<file path="src/rtl/jfpjc_pkg.sv">
// Shared constants and state type for the JPEG bit packer.
package jfpjc_pkg;

    localparam int unsigned MAX_CODE_LEN = 27;
    localparam int unsigned WORD_WIDTH   = 32;
    localparam int unsigned FILL_WIDTH   = 6;
    localparam int unsigned ACC_WIDTH    = 64;

    typedef enum logic {
        RUN   = 1'b0,
        DRAIN = 1'b1
    } bit_packer_state_t;

endpackage

</file>
<file path="src/rtl/jpeg_bit_packer_byte_lane_swap.sv">
// Maps an MSB-first 32-bit stream slice into adapter byte order (stream byte k in lane k).
module byte_lane_swap
    import jfpjc_pkg::*;
(
    input  logic [WORD_WIDTH-1:0] stream,
    output logic [WORD_WIDTH-1:0] lanes
);

    always_comb begin
        lanes = '0;
        for (int unsigned i = 0; i < WORD_WIDTH / 8; i++) begin
            lanes[8*i +: 8] = stream[WORD_WIDTH-1-8*i -: 8];
        end
    end

endmodule

</file>
<file path="src/rtl/jpeg_bit_packer.sv">
// Packs variable-length codes into MSB-first 32-bit JPEG words with 1-padded flush.
// Optional JPEG_BIT_PACKER_WORD_COUNT_EN adds a 16-bit emitted-word counter output.
module jpeg_bit_packer
    import jfpjc_pkg::*;
(
    input  logic                  clock,
    input  logic                  reset,
    input  logic                  code_valid,
    input  logic [31:0]           code,
    input  logic [4:0]            code_len,
    input  logic                  flush,
    output logic                  busy,
    output logic                  flush_done,
    output logic                  data_out_valid,
`ifdef JPEG_BIT_PACKER_WORD_COUNT_EN
    output logic [15:0]           word_count,
`endif
    output logic [WORD_WIDTH-1:0] data_out
);

    bit_packer_state_t state, next_state;

    logic [ACC_WIDTH-1:0]  acc, acc_next, appended;
    logic [FILL_WIDTH-1:0] fill, fill_next, total;
    logic [4:0]            len_eff;
    logic [31:0]           masked;
    logic [6:0]            shamt;
    logic                  in_run, flush_req;
    logic                  emit, done_next;
    logic [WORD_WIDTH-1:0] stream_slice, lanes;

    assign in_run    = (state == RUN);
    assign flush_req = in_run && flush;
    assign len_eff   = (in_run && code_valid) ? code_len : 5'd0;
    assign masked    = code & ((32'd1 << len_eff) - 32'd1);
    // Valid bits sit at the top of the accumulator; new bits land just below them.
    assign shamt     = 7'd64 - {1'b0, fill} - {2'b00, len_eff};
    assign appended  = acc | ({32'b0, masked} << shamt);
    assign total     = fill + {1'b0, len_eff};

    always_ff @(posedge clock or posedge reset) begin
        if (reset) begin
            state <= RUN;
        end else begin
            state <= next_state;
        end
    end

    always_comb begin
        next_state = state;
        case (state)
            RUN:     if (flush_req && total > 6'd32) next_state = DRAIN;
            DRAIN:   next_state = RUN;
            default: next_state = RUN;
        endcase
    end

    always_comb begin
        acc_next     = acc;
        fill_next    = fill;
        emit         = 1'b0;
        done_next    = 1'b0;
        stream_slice = appended[63:32];
        case (state)
            RUN: begin
                acc_next  = appended;
                fill_next = total;
                if (flush_req) begin
                    done_next = (total <= 6'd32);
                    if (total == 6'd0) begin
                        emit = 1'b0;
                    end else if (total < 6'd32) begin
                        emit         = 1'b1;
                        stream_slice = appended[63:32] | ('1 >> total[4:0]);
                        acc_next     = '0;
                        fill_next    = '0;
                    end else if (total == 6'd32) begin
                        emit      = 1'b1;
                        acc_next  = '0;
                        fill_next = '0;
                    end else begin
                        emit      = 1'b1;
                        acc_next  = {appended[31:0], 32'b0};
                        fill_next = total - 6'd32;
                    end
                end else if (total >= 6'd32) begin
                    emit      = 1'b1;
                    acc_next  = {appended[31:0], 32'b0};
                    fill_next = total - 6'd32;
                end
            end
            DRAIN: begin
                emit         = 1'b1;
                done_next    = 1'b1;
                stream_slice = acc[63:32] | ('1 >> fill[4:0]);
                acc_next     = '0;
                fill_next    = '0;
            end
            default: begin
                acc_next  = '0;
                fill_next = '0;
            end
        endcase
    end

    byte_lane_swap u_swap (
        .stream (stream_slice),
        .lanes  (lanes)
    );

    always_ff @(posedge clock or posedge reset) begin
        if (reset) begin
            acc            <= '0;
            fill           <= '0;
            data_out       <= '0;
            data_out_valid <= 1'b0;
            flush_done     <= 1'b0;
            busy           <= 1'b0;
        end else begin
            acc            <= acc_next;
            fill           <= fill_next;
            data_out_valid <= emit;
            flush_done     <= done_next;
            busy           <= (next_state == DRAIN);
            if (emit) data_out <= lanes;
        end
    end

`ifdef JPEG_BIT_PACKER_WORD_COUNT_EN
    always_ff @(posedge clock or posedge reset) begin
        if (reset) begin
            word_count <= '0;
        end else if (emit) begin
            word_count <= word_count + 16'd1;
        end
    end
`endif

endmodule

</file>
<file path="config.mk">
export PLATFORM = ihp-sg13g2
export DESIGN_NAME = jpeg_bit_packer
export DESIGN_NICKNAME = d
export VERILOG_FILES = /design/src/rtl/jfpjc_pkg.sv /design/src/rtl/jpeg_bit_packer_byte_lane_swap.sv /design/src/rtl/jpeg_bit_packer.sv
export SDC_FILE = /design/constraint.sdc
export NUM_CORES = 1
export LEC_CHECK = 0
export BUFFER_PORTS_ARGS = -buffer_cell sg13g2_buf_2
export CORE_MARGIN = 20
export CORE_UTILIZATION = 45
export DETAILED_ROUTE_END_ITERATION = 8
export PLACE_DENSITY_LB_ADDON = 0.2
export SYNTH_ARGS = -nofsm -noshare
export SYNTH_HDL_FRONTEND = slang
export SYNTH_SLANG_ARGS = --single-unit
</file>
<file path="constraint.sdc">
create_clock -name clock -period 2.2 [get_ports clock]
set_clock_uncertainty 0.05 [all_clocks]
set_input_delay 0.11 -clock clock [delete_from_list [all_inputs] [get_ports clock]]
set_output_delay 0.11 -clock clock [all_outputs]
set_load 0.05 [all_outputs]
</file>
# Yosys cells after proc, flatten, opt, wreduce, memory -nomap -nowiden
# Index checks and enable logic that the tools add are counted.
# word_totals
rom_bits	0
ram_bits	0
mem_count	0
wordCells	54
latch_bits	0
out_inout_bits	35
in_bits	41
reg_bits	105
# classes
bitwise_logic	5
n_shift	4
n_eq_ne	1
n_mux	25
div_mod_pow	0
addsub	5
n_lt_le_gt_ge	4
reduce_logical	4
multipliers	0
# ops
cell	n
2-to-1 mux 64 bit	5
case mux 64 bit (2 select lines)	1
2-to-1 mux 32 bit	3
bitwise OR 32 bit	2
bitwise OR 64 bit	1
case mux 32 bit (2 select lines)	1
left shift 32 x 7 -> 64 bit	1
right shift 32 x 5 -> 32 bit, first input constant	2
bitwise AND 32 bit	1
left shift 1 x 5 -> 32 bit, first input constant	1
subtractor 32 x 1 -> 32 bit, second input constant	1
2-to-1 mux 6 bit	5
case mux 6 bit (2 select lines)	1
subtractor 7 x 5 -> 7 bit	1
subtractor 7 x 6 -> 7 bit, first input constant	1
adder 6 x 5 -> 6 bit	1
== test 6 bit, second input constant	1
>= comparator 6 bit, second input constant	1
greater-than comparator 6 bit, second input constant	1
<= comparator 6 bit, second input constant	1
zero test 6 bit	1
less-than comparator 6 bit, second input constant	1
case mux 1 bit (2 select lines)	3
subtractor 6 bit, second input constant	1
other kinds (4)	10

# Depth between registers and ports, before layout
# depth
ltp_word	13
mapped_depth	15
mapped_depth_nobuf	10

# Cells and area by module
# Synthesis repeated with hierarchy kept, for this count alone.
# unflattened
cells_unflattened	1377
hier_area_um2	18066.3
# modules_own_cells
module	n_inst	area_per_inst_um2	seq_area_each_um2	cells_per_inst
jpeg_bit_packer	1	17834.1	5094.8	1345
byte_lane_swap	1	232.2	0.0	32

# Worst setup path before layout
# No wires, ideal clock.
# synth_timing
path_kind	reg-to-reg
start	register busy (netlist name)
end	register acc[48]
t_required_ns	2.024
setup_time_ns	0.126
n_path_buf	5
slack_ns	0.018
t_arrival_ns	2.006
period_less_slack_ns	2.182
stages_incl_launch_ff	14
cell_sequence	dfrbpq_1 buf_4 nand3b_1 buf_1 nand2_1 a221oi_1 buf_2 xnor2_1 buf_2 buf_4 mux2_1 a221oi_1 nand2b_1 o21ai_1
# synth_rtl
item	line_no	text
end signal: assignment	jpeg_bit_packer.sv:120	acc <= acc_next;
end: declaration	jpeg_bit_packer.sv:23	logic [ACC_WIDTH-1:0] acc, acc_next, appended;

==> results.md <==
* Outcome: complete, but fails checks
* Failing checks: max-fanout violations, negative setup slack
* Max Slew Vio Count at 0
* Via count at 12000
* Area post-placement at 20700 µm²
* Yosys reg bits at 104
* Achievable frequency at 0.432 GHz
* First-pass GRT wire length at 81500 µm
* Clock root cell: buf_8
* Yosys warnings at 1
* IO Count at 76
* Cell Area, Synth at 16600 µm²
* # fillers at 1947
* Syn_nets at 1271
* Global routing usage on Metal2 at 30.6%
* FP Rows at 50
* Reg power frac at 33.2%
* Ranking of synthesized cells by area: dfrbpq_1 31%, a21oi_1 7.0%, o21ai_1 6.4%, a221oi_1 6.3%, nor2_1 5.2%
* Routability congestion estimate from global placement at 0.550
* CTS Buf Count at 17
* Cell taking the most area after synthesis: dfrbpq_1
* Drt initial violations at 1071
* Worst-path clk slew at 0.03 ns
* H-tree depth at 4
* Core Region at 36300 µm²
* Pleak at 977 nW
* Share of cells above drive strength 1 at 24.1%
* GR Util Metal4 at 0.678%
* Reg2Reg Setup Slack at -0.12 ns
* Die Wd at 232 µm
* Max-fanout violation count at 1
* IO buf count at 74
* Synth Instances at 1230
* Commonest cells post-synth: 129 x a21oi_1, 118 x nor2_1, 117 x o21ai_1
* GR Metal3 Demand/Resource at 22.2%
* Internal Dissipation at 6.79 mW
* VDD IR-drop max at 8.90 mV
* Combinational power share at 51.2%
* Vias in the first global route at 11300
* Top-count cell post-synth: a21oi_1
* Die footprint at 53900 µm²
* Main synth FF type: dfrbpq_1
* Clk pwr share at 15.7%
* Hpwl dp at 44800 µm
* Startpoint types: register
* Clk sink count at 104
* CTS tree: done
* Gr busiest metal: Metal2
* Sequential-to-total area share from yosys stat at 30.6%
* Core Util, Final at 63.8%
* Switching component of the power at 3.88 mW
* Clk Latency, worst-skew pair at 0.31 ns
* RSZ-0062 raised after global routing: yes
* Cts-stage hold buffer count at 0
* Final min period at 2.32 ns
* Hold crit path type: primary input to register
* Total Routing Usage GR at 13.1%
* PD cells at 461 nW/µm²
* Multi-input logic area at 10700 µm²
* Maxcap violations at 0
* Final hold viol count at 0
* Setup violations, final at 45
* Routed vias/inst at 6.66
* Post-synth top area share at 30.6%
* FF/Latch Area at 5100 µm²
* Netlist cell types at 37
* Largest net degree at the start of global routing at 17
* Arrival time worst endpoint at 2.45 ns
* Bufs on Longest Clock Path at 2
* Sw Share at 36.4%
* Number of routed nets with antenna violations at 0
* Tcrit/Tclk final at 105%
* Number of diodes at 0
* Req. time, crit path at 2.33 ns
* Remaining DRCs at 0
* Worst Tran Pin Value at 0.323 ns
* Max-slew headroom at 87.1%
* Nets at 1841
* Crit end category: register
* Post-Layout Inst Area at 23200 µm²
* Crit-path max FO at 8
* Die Span Y at 232 µm
* DRT Pass-1 Iters at 8
* Initial antenna violation count at 0
* Taps Inserted at 0
* Mean Syn Cell Area at 13.5 µm²
* Area growth syn-to-layout at 39.3%
* Fin worst setup slack at -0.116 ns
* CP Class: register to register
* GRT overflow at 0
* Starting Density at 45.8%
* Total Routed Length at 55500 µm
* DR WL/cell at 30.7 µm
[per-layer routing]
metal | vias up | part of all wire, % | routed length (µm)
Metal5 | - | 0.29 | 162
Metal4 | 26 | 7.7 | 4280
Metal3 | 703 | 47 | 25800
Metal2 | 5612 | 45 | 25200
Metal1 | 5692 | - | -
[sequential cells by signal, indices dropped and copies added (netlist names)]
name / flops
data_out_valid: 1
flush_done: 1
acc: 64
busy: 1
fill: 5
data_out: 32
[timing repair]
item,in CTS,in global routing
gates resized for setup,17,182
pin swaps,25,120
gates cloned,0,0
setup buffers,16,74
endpoints found under the setup margin,49,97
[power by group through the flow]
stage,Sequential [mW],Clock [mW],Combinational (mW)
after CTS,3.52,1.69,4.81
after global placement,3.54,0,4.66
final,3.54,1.67,5.46
after detailed placement,3.54,0,4.71
after floorplan,3.91,0,2.31
after global routing,3.58,1.76,5.77
[critical path: stages (launching register included)]
cell and delay (ns):
dfrbpq_2 0.20, buf_2 0.08, nand3b_1 0.15, buf_8 0.12, xnor2_1 0.13, buf_8 0.12, buf_16 0.08, a22oi_1 0.16
buf_2 0.14, buf_2 0.08, a21oi_2 0.09, buf_1 0.09, mux4_1 0.26, a22oi_1 0.19, and4_1 0.21, nor3_1 0.05
[layout by cell type, fill, tap and decap left out, drive strengths merged, types with 36 or more instances in the layout]
| cell | count |
|---|---|
| nor3 | 57 |
| nand3 | 39 |
| a221oi | 72 |
| nand2 | 83 |
| nor2 | 121 |
| o21ai | 117 |
| mux2 | 37 |
| a21oi | 133 |
| inv | 60 |
| a21o | 37 |
| dfrbpq | 104 |
| buf | 687 |
| nand2b | 36 |
| and2 | 36 |
[per-stage QoR]
step	setup WS, ns	hold slack [ns]	TNS (ns)	power, mW	cells
after floorplan	0.0179	0.154	0	6.23	1230
after global placement	-0.0944	0.217	-0.477	8.21	1696
after detailed placement	-0.215	0.215	-4.57	8.25	1697
after CTS	-0.0533	0.0259	-0.136	10.0	1737
after global routing	-0.219	0.00329	-10.54	11.1	1806
final	-0.116	0.0510	-1.88	10.7	1806
[cell families (layout without fill, tap and decap cells)]
kind of cell | after synthesis | in the layout | synth area share [%]
AOI/OAI and AO/OA | 385 | 385 | 24.6
xor gates and xnor gates | 18 | 18 | 1.57
buffers and inverters | 171 | 747 | 8.41
DFF | 104 | 104 | 30.6
muxes | 53 | 53 | 7.71
and+or+nand+nor | 499 | 499 | 27.1
[layout make-up]
cell class,count,share of cell area (%)
Multi-Input combinational cell,955,46.3
Timing Repair Buffer,670,27.0
Sequential cell,104,22.0
Clock buffer,17,3.24
Inverter,52,1.22
Clock inverter,8,0.188
[final timing paths]
check / from / end / cells after the start
min in group asynchronous: reset / data_out[14] / 3
worst max-delay path: busy / data_out[12] / 15
worst min-delay path: flush / busy / 3
worst min register to register: acc[0] / acc[0] / 1
worst max register to register: busy / data_out[12] / 15
max in group asynchronous: reset / acc[50] / 5
(Power assumes the default switching activity.)
